## src/rtl/lif_pkg.sv

```systemverilog
// Shared constants and types for the LIF parameter loader: frame layout,
// reset values of the committed parameter set and the loader FSM encoding.
package lif_pkg;

  localparam int unsigned FRAME_BITS = 24;

  // Field widths within the configuration frame
  localparam int unsigned THR_W    = 8;
  localparam int unsigned WGT_W    = 6;
  localparam int unsigned LEAK_W   = 4;
  localparam int unsigned REFRAC_W = 4;

  // Field LSB offsets; bits [1:0] are reserved and ignored
  localparam int unsigned THR_LSB    = 16;
  localparam int unsigned WGT_LSB    = 10;
  localparam int unsigned LEAK_LSB   = 6;
  localparam int unsigned REFRAC_LSB = 2;

  // Values restored by reset
  localparam logic [THR_W-1:0]    DEF_THRESHOLD = 8'd100;
  localparam logic [WGT_W-1:0]    DEF_WEIGHT    = 6'd8;
  localparam logic [LEAK_W-1:0]   DEF_LEAK      = 4'd1;
  localparam logic [REFRAC_W-1:0] DEF_REFRAC    = 4'd2;

  typedef enum logic [1:0] {
    StIdle,
    StShift,
    StCommit
  } lif_state_e;

endpackage

```

## src/rtl/lif_sync_bit.sv

```systemverilog
// Single-bit flop synchroniser, STAGES deep, with synchronous reset.
// The chain freezes while enable is low so that bits already in flight are
// not lost or replaced during a stall.
module lif_sync_bit #(
  parameter int unsigned STAGES = 2
) (
  input  logic clk_i,
  input  logic reset_i,
  input  logic enable_i,
  input  logic d_i,
  output logic q_o
);

  logic [STAGES-1:0] sync_q;

  // Shift the input through the synchroniser chain
  always_ff @(posedge clk_i) begin
    if (reset_i) begin
      sync_q <= '0;
    end else if (enable_i) begin
      sync_q[0] <= d_i;
      for (int i = 1; i < STAGES; i++) begin
        sync_q[i] <= sync_q[i-1];
      end
    end
  end

  assign q_o = sync_q[STAGES-1];

endmodule

```

## src/rtl/lif_param_loader.sv

```systemverilog
// Serial configuration front-end for the LIF neuron core. Collects a frame
// MSB first while load_mode is high and commits it atomically into the
// shadow parameter set only if exactly FRAME_BITS bits were received.
module lif_param_loader #(
  parameter int unsigned FRAME_BITS    = lif_pkg::FRAME_BITS,
  parameter int unsigned SYNC_STAGES   = 2,
  parameter logic [7:0]  DEF_THRESHOLD = lif_pkg::DEF_THRESHOLD,
  parameter logic [5:0]  DEF_WEIGHT    = lif_pkg::DEF_WEIGHT,
  parameter logic [3:0]  DEF_LEAK      = lif_pkg::DEF_LEAK,
  parameter logic [3:0]  DEF_REFRAC    = lif_pkg::DEF_REFRAC
) (
  input  logic       clk,
  input  logic       reset,
  input  logic       enable,
  input  logic       load_mode,
  input  logic       serial_data,
  output logic [7:0] threshold,
  output logic [5:0] weight_a,
  output logic [3:0] leak_rate,
  output logic [3:0] refrac_period,
  output logic       params_ready,
  output logic       param_update,
  output logic       frame_err
);

  import lif_pkg::*;

  // Counter must hold FRAME_BITS+1 to flag an overrun
  localparam int unsigned    CntW    = $clog2(FRAME_BITS + 2);
  localparam logic [CntW-1:0] CntOne  = CntW'(1);
  localparam logic [CntW-1:0] CntFull = CntW'(FRAME_BITS);
  localparam logic [CntW-1:0] CntSat  = CntW'(FRAME_BITS + 1);

  lif_state_e            state_q, state_d;
  logic                  lm_s, sd_s;
  logic [FRAME_BITS-1:0] shift_q;
  logic [CntW-1:0]       cnt_q;
  logic                  valid_seen_q;
  logic                  commit_ok_q;

  lif_sync_bit #(
    .STAGES(SYNC_STAGES)
  ) u_sync_lm (
    .clk_i   (clk),
    .reset_i (reset),
    .enable_i(enable),
    .d_i     (load_mode),
    .q_o     (lm_s)
  );

  lif_sync_bit #(
    .STAGES(SYNC_STAGES)
  ) u_sync_sd (
    .clk_i   (clk),
    .reset_i (reset),
    .enable_i(enable),
    .d_i     (serial_data),
    .q_o     (sd_s)
  );

  // FSM state register; frozen while enable is low
  always_ff @(posedge clk) begin
    if (reset) begin
      state_q <= StIdle;
    end else if (enable) begin
      state_q <= state_d;
    end
  end

  // FSM next-state: frame envelope follows lm_s, COMMIT lasts one cycle
  always_comb begin
    state_d = state_q;
    unique case (state_q)
      StIdle:   if (lm_s)  state_d = StShift;
      StShift:  if (!lm_s) state_d = StCommit;
      StCommit: state_d = StIdle;
      default:  state_d = StIdle;
    endcase
  end

  // FSM outputs: pulse only while sitting in COMMIT after a good frame
  always_comb begin
    param_update = 1'b0;
    if (state_q == StCommit) begin
      param_update = commit_ok_q;
    end
  end

  // Datapath: bit collection, counting and the atomic shadow update. The
  // first bit arrives together with the envelope, so it is captured on
  // leaving IDLE. The shadow set is written on the edge entering COMMIT so
  // that new values and param_update become visible together.
  always_ff @(posedge clk) begin
    if (reset) begin
      shift_q       <= '0;
      cnt_q         <= '0;
      valid_seen_q  <= 1'b0;
      commit_ok_q   <= 1'b0;
      frame_err     <= 1'b0;
      params_ready  <= 1'b0;
      threshold     <= DEF_THRESHOLD;
      weight_a      <= DEF_WEIGHT;
      leak_rate     <= DEF_LEAK;
      refrac_period <= DEF_REFRAC;
    end else if (enable) begin
      unique case (state_q)
        StIdle: begin
          if (lm_s) begin
            shift_q      <= {shift_q[FRAME_BITS-2:0], sd_s};
            cnt_q        <= CntOne;
            frame_err    <= 1'b0;
            params_ready <= 1'b0;
          end
        end
        StShift: begin
          if (lm_s) begin
            shift_q <= {shift_q[FRAME_BITS-2:0], sd_s};
            if (cnt_q != CntSat) begin
              cnt_q <= cnt_q + CntOne;
            end
          end else begin
            commit_ok_q <= (cnt_q == CntFull);
            if (cnt_q == CntFull) begin
              threshold     <= shift_q[THR_LSB +: THR_W];
              weight_a      <= shift_q[WGT_LSB +: WGT_W];
              leak_rate     <= shift_q[LEAK_LSB +: LEAK_W];
              refrac_period <= shift_q[REFRAC_LSB +: REFRAC_W];
              params_ready  <= 1'b1;
              valid_seen_q  <= 1'b1;
            end else begin
              frame_err    <= 1'b1;
              params_ready <= valid_seen_q;
            end
          end
        end
        default: ;
      endcase
    end
  end

endmodule
```

## config.mk

```make
export PLATFORM = ihp-sg13g2
export DESIGN_NAME = lif_param_loader
export DESIGN_NICKNAME = d
export VERILOG_FILES = /design/src/rtl/lif_pkg.sv /design/src/rtl/lif_sync_bit.sv /design/src/rtl/lif_param_loader.sv
export SDC_FILE = /design/constraint.sdc
export NUM_CORES = 1
export LEC_CHECK = 0
export BUFFER_PORTS_ARGS = -buffer_cell sg13g2_buf_2
export CORE_UTILIZATION = 40
export CTS_CLUSTER_DIAMETER = 40
export CTS_CLUSTER_SIZE = 7
export DETAILED_ROUTE_END_ITERATION = 16
export PLACE_DENSITY = 0.7
export SLEW_MARGIN = 0
export SYNTH_ARGS = -nofsm -noshare
export SYNTH_HDL_FRONTEND = slang
export SYNTH_SLANG_ARGS = --single-unit
```

## constraint.sdc

```tcl
create_clock -name clk -period 1.31 [get_ports clk]
set_clock_uncertainty 0.05 [all_clocks]
set_input_delay 0.131 -clock clk [delete_from_list [all_inputs] [get_ports clk]]
set_output_delay 0.131 -clock clk [all_outputs]
set_load 0.01 [all_outputs]
```

* Yosys cells after proc, flatten, opt, wreduce, memory -nomap -nowiden
Index checks and enable logic that the tools add are counted.
** Cells by class
- Bitwise logic cells :: 1
- Muxes and demuxes :: 15
- $add $sub $neg :: 1
- Equality and inequality tests :: 9
- Reduce and logical (&&, ||, !) cells :: 10
** Operators with widths (count)
- $mux W5 :: 3
- $pmux W5 S2 :: 1
- $reduce_and A5 Y1 :: 2
- $reduce_and A3 Y1 :: 3
- $reduce_and A4 Y1 :: 2
- $mux W1 :: 6
- $ne A2 B2 Y1 const B :: 3
- $add A5 B1 Y5 const B :: 1
- $eq A5 B5 Y1 const B :: 1
- $ne A5 B5 Y1 const B :: 1
- $mux W2 :: 2
- $ne A2 B1 Y1 const B :: 2
- $pmux W1 S2 :: 2
- $pmux W2 S2 :: 1
- $eq A2 B1 Y1 const B :: 1
- $eq A2 B2 Y1 const B :: 1
- $logic_not A2 Y1 :: 1
- $reduce_bool A2 Y1 :: 1
- $reduce_or A2 Y1 :: 1
- $not A1 Y1 :: 1
** Storage, ports and cells
- Input port bits :: 5
- Register bits :: 61
- Output and inout bits :: 25
- Logic and storage cells :: 49

* Longest topological paths before layout
Gate-level depths: netlist of run 1.
- Depth after elaboration :: 4
- Depth in mapped cells :: 6
- Depth with buffers taken out :: 4

* Hierarchy
Synthesis of run 1 repeated with hierarchy kept, for this count alone.
** Second synthesis, totals
- Cells, all modules :: 290
- Area total of the unflattened synthesis :: 5214.6 µm²
** By module, submodules not included
- lif_param_loader :: area each 4902.5 µm², instances 1, cells each 272
- lif_sync_bit :: area each 156.0 µm², instances 2, cells each 9

* Worst setup path before layout of run 1
No wires, ideal clock.
- Path type :: flip-flop to flip-flop
- Start point :: register state_q[0]
- End point :: register leak_rate[1]
- Arrival time :: 1.117 ns
- Setup time :: 0.122 ns
- Data required time :: 1.138 ns
- Stages on the path, launching flop included :: 7
- Setup slack :: 0.021 ns
- Period minus slack after synthesis :: 1.289 ns
- Buffers on the path :: 2
- Cell sequence :: dfrbpq_1 > nor2b_2 > nand3b_1 > buf_4 > nor4_2 > buf_8 > mux2_1
** Between the ends
- Cells in the longest elaborated chain, start to end :: 2
** Ends and longest elaborated chain
- from (decl) :: RTL line lif_param_loader.sv:34 : lif_state_e state_q, state_d;
- from (signal assigned) :: RTL line lif_param_loader.sv:64 : state_q <= StIdle;
- from (signal assigned) :: RTL line lif_param_loader.sv:66 : state_q <= state_d;
- $eq A2 B1 Y1 :: RTL line lif_param_loader.sv:106 : unique case (state_q)
- $reduce_and A4 Y1 (no line)
- to (signal assigned) :: RTL line lif_param_loader.sv:126 : leak_rate <= shift_q[LEAK_LSB +: LEAK_W];
- to (decl) :: RTL line lif_param_loader.sv:19 : output logic [3:0] leak_rate,
Every way passes these cells.
A chain may end at the register's enable or synchronous reset.

* Worst setup path after layout of run 1
- Start point :: register state_q[0]
- End point :: register threshold[3]
** Between the ends
- Cells in the longest elaborated chain, start to end :: 2
** Ends and longest elaborated chain
- $eq A2 B1 Y1 :: RTL line lif_param_loader.sv:106
- $reduce_and A4 Y1 (no line)
- to (signal assigned) :: RTL line lif_param_loader.sv:124 : threshold <= shift_q[THR_LSB +: THR_W];
- to (decl) :: RTL line lif_param_loader.sv:17 : output logic [7:0] threshold,
Every way passes these cells.

==> results.md, run 1 <==
- Outcome: finished, violations left
- Failing checks: max-fanout violations
- CTS Buf Count: 17
- Worst IR Drop VDD: 5.38 mV
- Max Cap Viol: 0
- Sequential fraction of design power: 62.1%
- First-pass GRT wire length: 13000 µm
- Tap cell count: 0
- Cell area after synthesis: 5190 µm²
- Clock power frac: 35.7%
- Total Neg Setup Slack: 0 ps
- Crit path capture type: flip-flop
- Worst Setup Start Kind: flip-flop
- DRC: 0
- WL/cell: 18.4 µm
- Vias per cell: 5.09
- HPWL Detailed: 5730 µm
- Hold WS: 17.1 ps
- Drt total wl: 7670 µm
- Number of H-tree levels: 4
- Clock tree from TritonCTS: done
- Rel. slew slack: 89.2%
- Kind of path behind the tightest hold check: in2reg
- Total track usage: 5.27%
- PwrDens: 625 nW/µm²
- Number of synthesis warnings: 1
- Commonest cells after routing, fill and taps aside: dfrbpq_1, tiehi, nand2_1
- Routed Antenna Nets: 0
- Postcts setup bufs: 0
- Clock period minus worst slack: 1200 ps
- Leading area contributor after synthesis: dfrbpq_1
- Clock slew at reported path FFs: 30 ps
- Initial antenna violation count: 0
- Synth-to-Final Area Change: 24.4%
- Clock Latency Late Sink: 330 ps
- Die X: 149 µm
- Max-fanout violation count: 1
- Fraction of layout cells with a size suffix above 1: 13.7%
- Total die area: 22200 µm²
- CP Data Required Time: 1470 ps
- Input/output buffers: 29
- Count of unique library cells instantiated by Yosys: 26
- Initial Util: 41.8%
- Sequential-to-total area share from yosys stat: 57.6%
- NumNets Final: 420
- Final hold violation count: 0
- Vias in the first global route: 2262
- Reg-to-Reg Start: state_q[0]
- Antenna Cells: 0
- Hold Crit Depth: 3
- DR iter-0 viols: 115
- Largest net degree at the start of global routing: 17
- Power share of the combinational group: 2.2%
- Switching part of the total: 14.3%
- Cell Int Power: 3.45 mW
- Slew @ Worst Pin: 272 ps
- Leakage: 400 nW
- Sw Pwr: 578 µW
- GR Overflow Total: 0
- Area share of the largest cell type after synthesis: 57.6%
- Final setup fails: 0
- Vias after detailed routing: 2119
- R2r worst-path depth: 6
- First-pass DRT Iterations: 4
- Tcrit/Tclk final: 91.8%
- Clock Path Buffers: 2
- Worst EP arrival: 1360 ps
- Die Y: 149 µm
- RSZ-0062 raised after global routing: false
- Clock Sink Count: 61
- Synthesized area per cell: 17.9 µm²
- Core area: 12400 µm²
- Hold-fix buffers, CTS: 4
- Fmax: 0.832 GHz
- Min-Delay Endpoint: cnt_q[2]
- WS Path Type: reg2reg
- Synth top area cells: dfrbpq_1, nand2_1, mux2_1, a21oi_1, nor2b_1
- Fin. max-slew vios: 0
- Clock root buffer: buf_4
- Routability cong.: 0.468
- End of the worst register-to-register path: threshold[3]
- Cells after synthesis: 289
- R2R Setup Slk: 110 ps
- # IOs: 30
- # rows: 29
- Post-CTS Resized: 0
- Number of synthesized register bits: 61
- Hold wc startpoint: reset
- Crit Path Max Fanout: 7
## per-layer routing
layer	GRT usage [%]	up-vias	part of all wire [%]	wire length, µm
Metal4	0	0	1.3	96
Metal1	-	1195	-	-
Metal5	0	-	0	0
Metal3	8.43	25	45	3440
Metal2	13.2	899	54	4140
## logic make-up after synthesis
logic type             synth area share, %
AO/OA/AOI/OAI                         8.78
buffers and inverters                 4.09
flip-flops                            57.6
multiplexers                          7.70
other                                0.140
AND/OR/NAND/NOR                       21.7
## how the worst max path moves through the flow
stage / slack (ps) / from / depth (start not counted) / to
after detailed placement: 110 / state_q[1] / 6 / threshold[3]
after floorplan: 20 / state_q[0] / 6 / leak_rate[1]
after global placement: 130 / state_q[0] / 6 / threshold[3]
after CTS: 100 / state_q[1] / 6 / threshold[3]
final: 110 / state_q[0] / 6 / threshold[3]
after global routing: 7 / state_q[0] / 6 / threshold[3]
## worst max-delay path: stages (launching register included)
cell and delay [ps]:
dfrbpq_1 180, nor2b_2 110, nand3b_1 130, nor4_2 190, buf_8 130, buf_2 130, mux2_1 180
## cell type report
class	instances	area (µm²)
Tie cell	61	443
Timing Repair Buffer	67	608
Multi-Input combinational cell	202	1980
Fill cell	719	5970
Inverter	5	27.2
Clock buffer	17	392
Sequential cell	61	2990
Clock inverter	3	16.3
## cell usage after synthesis
library cell  count
a22oi_1           1
nor3_1            4
nand2b_1          6
and3_1            1
nor2_1            4
tiehi             1
nand4_1           1
a221oi_1          1
inv_1             5
buf_8             2
nor2b_1          33
and2_1            3
nand2b_2          2
nor4_2            1
buf_4             1
dfrbpq_1         61
a21o_1            1
or4_1             1
a21oi_1          38
or2_1            12
o21ai_1           8
buf_1            17
nor2b_2           1
nand3b_1          3
mux2_1           22
nand2_1          59
## registers in the layout, summed over array words and instances, names as in the netlist
signal	count
frame_err	1
weight_a	6
threshold	8
commit_ok_q	1
refrac_period	4
u_sync_lm.sync_q	2
params_ready	1
leak_rate	4
shift_q	24
u_sync_sd.sync_q	2
valid_seen_q	1
state_q	2
cnt_q	5
## stage by stage
stage / utilization, % / cell area [µm²] / instances / total power [mW] / worst slack, ps
4_1_cts: 52.0 / 6450 / 416 / 4.08 / 101
6_report: 52.0 / 6450 / 416 / 4.03 / 107
3_5_place_dp: 48.1 / 5980 / 392 / 2.61 / 110
3_3_place_gp: 48.1 / 5980 / 392 / 2.61 / 132
5_1_grt: 52.0 / 6450 / 416 / 4.18 / 7.45
2_1_floorplan: - / 5620 / 349 / 2.58 / 20.8
## power groups by stage
stage	Sequential, mW	Combinational, mW	Clock [mW]
2_1_floorplan	2.53	0.0569	0
3_5_place_dp	2.53	0.0793	0
4_1_cts	2.50	0.0868	1.49
6_report	2.50	0.0885	1.44
5_1_grt	2.50	0.103	1.57
3_3_place_gp	2.53	0.0785	0
No activity file was read; power rests on OpenSTA's default activity.
==> run 2: changes to the inputs <==
PLACE_DENSITY = 0.64   (was 0.7)
==> run 2 against run 1 <==
Net effect:
- the flow still finishes with violations (max-fanout violations)
- count of clock-buffer cells in the layout stayed put
- design area is the same
- setup slack got worse by 8.2 ps
- critical path depth is the same
- maximum frequency fell by 0.67%
- non-clock buffer count decreased by 3
- flip-flop and latch count is the same
- sequential share of layout area is the same
- power barely moved
- core utilization unchanged
- via count is 2.1% lower
- critical path type unchanged
- largest cell class unchanged
- largest power group unchanged
==> results.md, run 2 (same netlist as run 1, synthesis figures left out) <==
- Max Cap Viol: 0
- Final hold violation count: 0
- Die X: 149 µm
- Worst EP arrival: 1370 ps
- # IOs: 30
- Commonest cells after routing, fill and taps aside: dfrbpq_1, tiehi, nand2_1
- CTS Buf Count: 17
- Slowest Stage Delay on Critical Path: 180 ps
- Number of H-tree levels: 4
- Initial antenna violation count: 0
- First-pass DRT Iterations: 4
- Synth-to-Final Area Change: 24.4%
- Reg-to-Reg Start: state_q[0]
- Max FFs per register: 24
- NumNets Final: 417
- Kind of path behind the tightest hold check: reg2reg
- Metal3 wire len: 3500 µm
- Clock period minus worst slack: 1210 ps
- Vias in the first global route: 2247
- # rows: 29
- Fillers: 741
- Leakage: 398 nW
- Hold Crit Depth: 2
- Metal4 WL post-DR: 35 µm
- Fraction of layout cells with a size suffix above 1: 14.0%
- Fmax: 0.826 GHz
- Post-CTS Resized: 0
- Slew @ Worst Pin: 264 ps
- Fin. max-slew vios: 0
- Vias per cell: 5.02
- Final setup fails: 0
- Clock Path Buffers: 2
- Outcome: finished, violations left
- WS Path Type: reg2reg
- Rel. slew slack: 89.5%
- Clock Latency Late Sink: 330 ps
- Largest regs: shift_q (24), threshold (8), weight_a (6)
- Hold wc startpoint: shift_q[23]
- Max-fanout violation count: 1
- Routed Antenna Nets: 0
- Total die area: 22200 µm²
- R2R Setup Slk: 100 ps
- Failing checks: max-fanout violations
- Total Neg Setup Slack: 0 ps
- Core area: 12400 µm²
- Clock Sink Count: 61
- CP cell instances: nor2b_2, nand3b_1, nor4_2, buf_8, buf_2, mux2_1
- Worst IR Drop VDD: 6.12 mV
- Initial Util: 41.8%
- Largest net degree at the start of global routing: 17
- First-pass GRT wire length: 13000 µm
- Postcts setup bufs: 0
- Dpl cells: 389
- Antenna Cells: 0
- Input/output buffers: 29
- DR iter-0 viols: 68
- Crit path capture type: flip-flop
- Metal2 WL: 4150 µm
- DRC: 0
- Tcrit/Tclk final: 92.4%
- RSZ-0062 raised after global routing: false
- Vias after detailed routing: 2075
- PwrDens: 625 nW/µm²
- End of the worst register-to-register path: threshold[3]
- Min-Delay Endpoint: shift_q[23]
- GR Overflow Total: 0
- Tap cell count: 0
- Slowest cell on crit path: dfrbpq_1
- Worst Setup Start Kind: flip-flop
- Total track usage: 5.27%
- Clock root buffer: buf_4
- Routability cong.: 0.464
- Reg with most FFs: shift_q
- WL/cell: 18.6 µm
- Die Y: 149 µm
- CP Data Required Time: 1470 ps
- Crit Path Max Fanout: 8
- Clock slew at reported path FFs: 30 ps
- Fin cells: 413
- R2r worst-path depth: 6
- HPWL Detailed: 5790 µm
- Clock tree from TritonCTS: done
- Drt total wl: 7690 µm
==> run 2: layer usage <==
| metal | vias to the layer above | GRT usage, % | part of all wire, % |
|---|---|---|---|
| Metal5 | - | 0 | 0 |
| Metal4 | 0 | 0 | 0.46 |
| Metal3 | 11 | 8.47 | 46 |
| Metal2 | 876 | 13.2 | 54 |
| Metal1 | 1188 | - | - |
==> run 2: timing repair <==
action                                  CTS  global route
endpoints found under the setup margin    0             8
endpoints found under the hold margin     4             0
hold buffers                              4             0
==> run 2: area by class of cell <==
| type | instances | area (µm²) | area share (%) |
|---|---|---|---|
| Sequential cell | 61 | 2990 | 46.3 |
| Multi-Input combinational cell | 202 | 1980 | 30.7 |
| Timing Repair Buffer | 64 | 608 | 9.42 |
| Tie cell | 61 | 443 | 6.86 |
| Clock buffer | 17 | 392 | 6.07 |
| Inverter | 5 | 27.2 | 0.422 |
| Clock inverter | 3 | 16.3 | 0.253 |
==> run 2: metrics by stage <==
stage | hold WS (ps) | total power, mW | setup WS, ps | utilization [%] | cell area, µm²
final | 245 | 4.03 | 99.2 | 52.0 | 6450
after global routing | 266 | 4.17 | 1.73 | 52.0 | 6450
after CTS | 249 | 4.07 | 41.6 | 52.0 | 6450
after detailed placement | 241 | 2.61 | 61.1 | 48.1 | 5980
after global placement | 230 | 2.61 | 83.6 | 48.1 | 5980
after floorplan | 191 | 2.58 | 20.8 | - | 5620
==> run 2: critical path: cells and delay by family (launching register included) <==
family        cells  cell delay, ps
simple gates      3             400
buf+inv           2             280
flops             1             180
mux               1             180
==> run 2: how the worst max path moves through the flow <==
stage,start,endpoint,cells past startpoint
after floorplan,state_q[0],leak_rate[1],6
after global placement,state_q[0],threshold[6],6
after detailed placement,state_q[0],threshold[3],6
after CTS,state_q[0],threshold[3],6
after global routing,state_q[0],threshold[1],6
final,state_q[0],threshold[3],6
==> run 2: power by group <==
| group | switching, mW | total (mW) | internal [mW] |
|---|---|---|---|
| Combinational | 0.0594 | 0.0887 | 0.0292 |
| Sequential | 0.00318 | 2.50 | 2.50 |
| Clock | 0.512 | 1.44 | 0.924 |
| Total | 0.575 | 4.03 | 3.45 |
==> run 3: changes to the inputs <==
ABC_AREA = 1   (was not set)
PLACE_DENSITY = 0.65   (was 0.64)
==> run 3 against run 2 <==
Net effect:
- the flow still finishes with violations (max-fanout violations)
- hold slack lost 230 ps
- setup slack gained 71 ps
- die area shrank 4.7%
- highest routed layer unchanged
==> results.md, run 3 <==
- Post-synth top cells: dfrbpq_1, a21oi_1, nor2_1
- Core area: 11600 µm²
- Number of H-tree levels: 4
- DRC: 0
- Number of synthesized register bits: 61
- Cells after synthesis: 275
- NumNets Final: 401
- Metal2 WL: 4170 µm
- Total Neg Setup Slack: 0 ps
- Worst EP arrival: 1290 ps
- CTS Buf Count: 17
- Clock Latency Late Sink: 330 ps
- Max Cap Viol: 0
- Rel. slew slack: 90.8%
- HPWL Detailed: 5810 µm
- Crit path capture type: flip-flop
- Fraction of layout cells with a size suffix above 1: 17.6%
- CP top delay family: simple AND/OR/NAND/NOR gates
- Metal4 WL post-DR: 39 µm
- Commonest cells after routing, fill and taps aside: dfrbpq_1, tiehi, a21oi_1
- Largest regs: shift_q (24), threshold (8), weight_a (6)
- Die X: 145 µm
- Max FFs per register: 24
- Largest net degree at the start of global routing: 17
- Reg-to-Reg Start: state_q[0]
- Clock period minus worst slack: 1140 ps
- Routability cong.: 0.459
- Synth top area cells: dfrbpq_1, a21oi_1, o21ai_1, nor2_1, nor3_2
- Final setup fails: 0
- Vias per cell: 5.04
- Fillers: 674
- CP Data Required Time: 1460 ps
- # IOs: 30
- Outcome: finished, violations left
- Clock tree from TritonCTS: done
- Total die area: 21100 µm²
- Cell area after synthesis: 4870 µm²
- Sequential-to-total area share from yosys stat: 61.4%
- Slowest cell on crit path: dfrbpq_1
- Clock root buffer: buf_4
- CP cell instances: inv_2, nor2_2, nand3_1, inv_2, nand2_2, inv_4, buf_2, nor2_1, nor3_2
- Initial antenna violation count: 0
- Final hold violation count: 0
- Clock Sink Count: 61
- DR iter-0 viols: 75
- Fmax: 0.877 GHz
- Failing checks: max-fanout violations
- Fin cells: 397
- Hold wc startpoint: reset
- Drt total wl: 7560 µm
- Power, Total: 4.14 mW
- Count of unique library cells instantiated by Yosys: 22
- Leading area contributor after synthesis: dfrbpq_1
- First-pass GRT wire length: 12600 µm
- Slowest Stage Delay on Critical Path: 220 ps
- Main synth FF type: dfrbpq_1
- Synthesized area per cell: 17.7 µm²
- Area share of the largest cell type after synthesis: 61.4%
- Clock slew at reported path FFs: 30 ps
- Vias in the first global route: 2160
- Initial Util: 41.8%
- Most frequent CP cell: inv_2
- Leakage: 375 nW
- Worst IR Drop VDD: 10.0 mV
- Max-fanout violation count: 1
- WS Path Type: reg2reg
- # rows: 28
- Antenna Cells: 0
- Number of synthesis warnings: 1
- GR Overflow Total: 0
- Synth-to-Final Area Change: 24.6%
- Metal3 wire len: 3350 µm
- Slew @ Worst Pin: 231 ps
- CP Launch Point: state_q[0]
- Routed Antenna Nets: 0
- Vias after detailed routing: 2001
- Top-count cell post-synth: dfrbpq_1
- Input/output buffers: 29
- First-pass DRT Iterations: 4
- Worst Setup Start Kind: flip-flop
- WL/cell: 19.0 µm
- Reg with most FFs: shift_q
- Final Instance Area: 6070 µm²
- Clock Path Buffers: 2
- WP buf/inv: 4
- Tap cell count: 0
- PwrDens: 682 nW/µm²
- Fin. max-slew vios: 0
- Placed Area: 5570 µm²
- Tcrit/Tclk final: 87.0%
- Crit Path Max Fanout: 8
- RSZ-0062 raised after global routing: false
- Total track usage: 5.38%
- Dpl cells: 372
- Postcts setup bufs: 0
- Die Y: 145 µm
- Kind of path behind the tightest hold check: in2reg
[run 3: cell types whose count changed after synthesis, moves of 5 or more]
cell,change
buf_1,-7
inv_1,+22
mux2_1,-22
nand2_1,-32
nand2b_1,-5
nand3_1,+9
nor2_1,+32
nor2b_1,-32
nor3_2,+15
o21ai_1,+23
or2_1,-12
[run 3: through the flow]
stage | setup slack, ps | util [%] | hold slack [ps]
final | 170 | 52.1 | 11.5
after global routing | 26.3 | 52.1 | 13.6
after CTS | 122 | 52.1 | 3.32
after detailed placement | 135 | 47.9 | 238
after global placement | 146 | 47.9 | 234
after floorplan | 305 | - | 153
[run 3: worst paths after layout]
kind / end / slack (ps) / depth (start not counted)
worst max-delay path: refrac_period[2] / 170 / 9
worst min-delay path: frame_err / 10 / 4
worst max register to register: refrac_period[2] / 170 / 9
worst min register to register: frame_err / 240 / 2
[run 3: timing repair]
action / in CTS / in global routing
gates resized for setup: 0 / 1
endpoints found under the setup margin: 0 / 1
hold endpoints to repair: 6 / 0
hold buffers: 5 / 0
[run 3: cell families after synthesis]
group	synth area share (%)
other	0.149
buffers and inverters	7.12
and+or+nand+nor	18.5
AOI/OAI and AO/OA	12.9
DFF	61.4
[run 3: per-layer routing]
layer   global-route usage [%]  vias to the layer above  share of wire (%)
Metal1                       -                     1132                  -
Metal2                    13.5                      850                 55
Metal3                    8.59                       19                 44
Metal4                       0                        0               0.52
Metal5                       0                        -                  0
[run 3: where the power goes]
part	total, mW	internal (mW)	switching, mW
logic	0.126	0.0400	0.0858
registers	2.57	2.55	0.0192
clock network	1.44	0.925	0.514
total	4.14	3.52	0.619
[run 3: area by class of cell]
type	count	area [µm²]	area share (%)
multi-input cells	167	1530	25.2
inverters	31	183	3.02
repair buffers	57	517	8.53
tie cells	61	443	7.30
clock inverters	3	16.3	0.269
flip-flops and latches	61	2990	49.3
clock buffers	17	392	6.46
[run 3: tightest hold or removal path: cells and delay by family]
family / cells / cell delay [ps]
compound gates: 1 / 30
buf+inv: 2 / 120
simple gates: 1 / 70
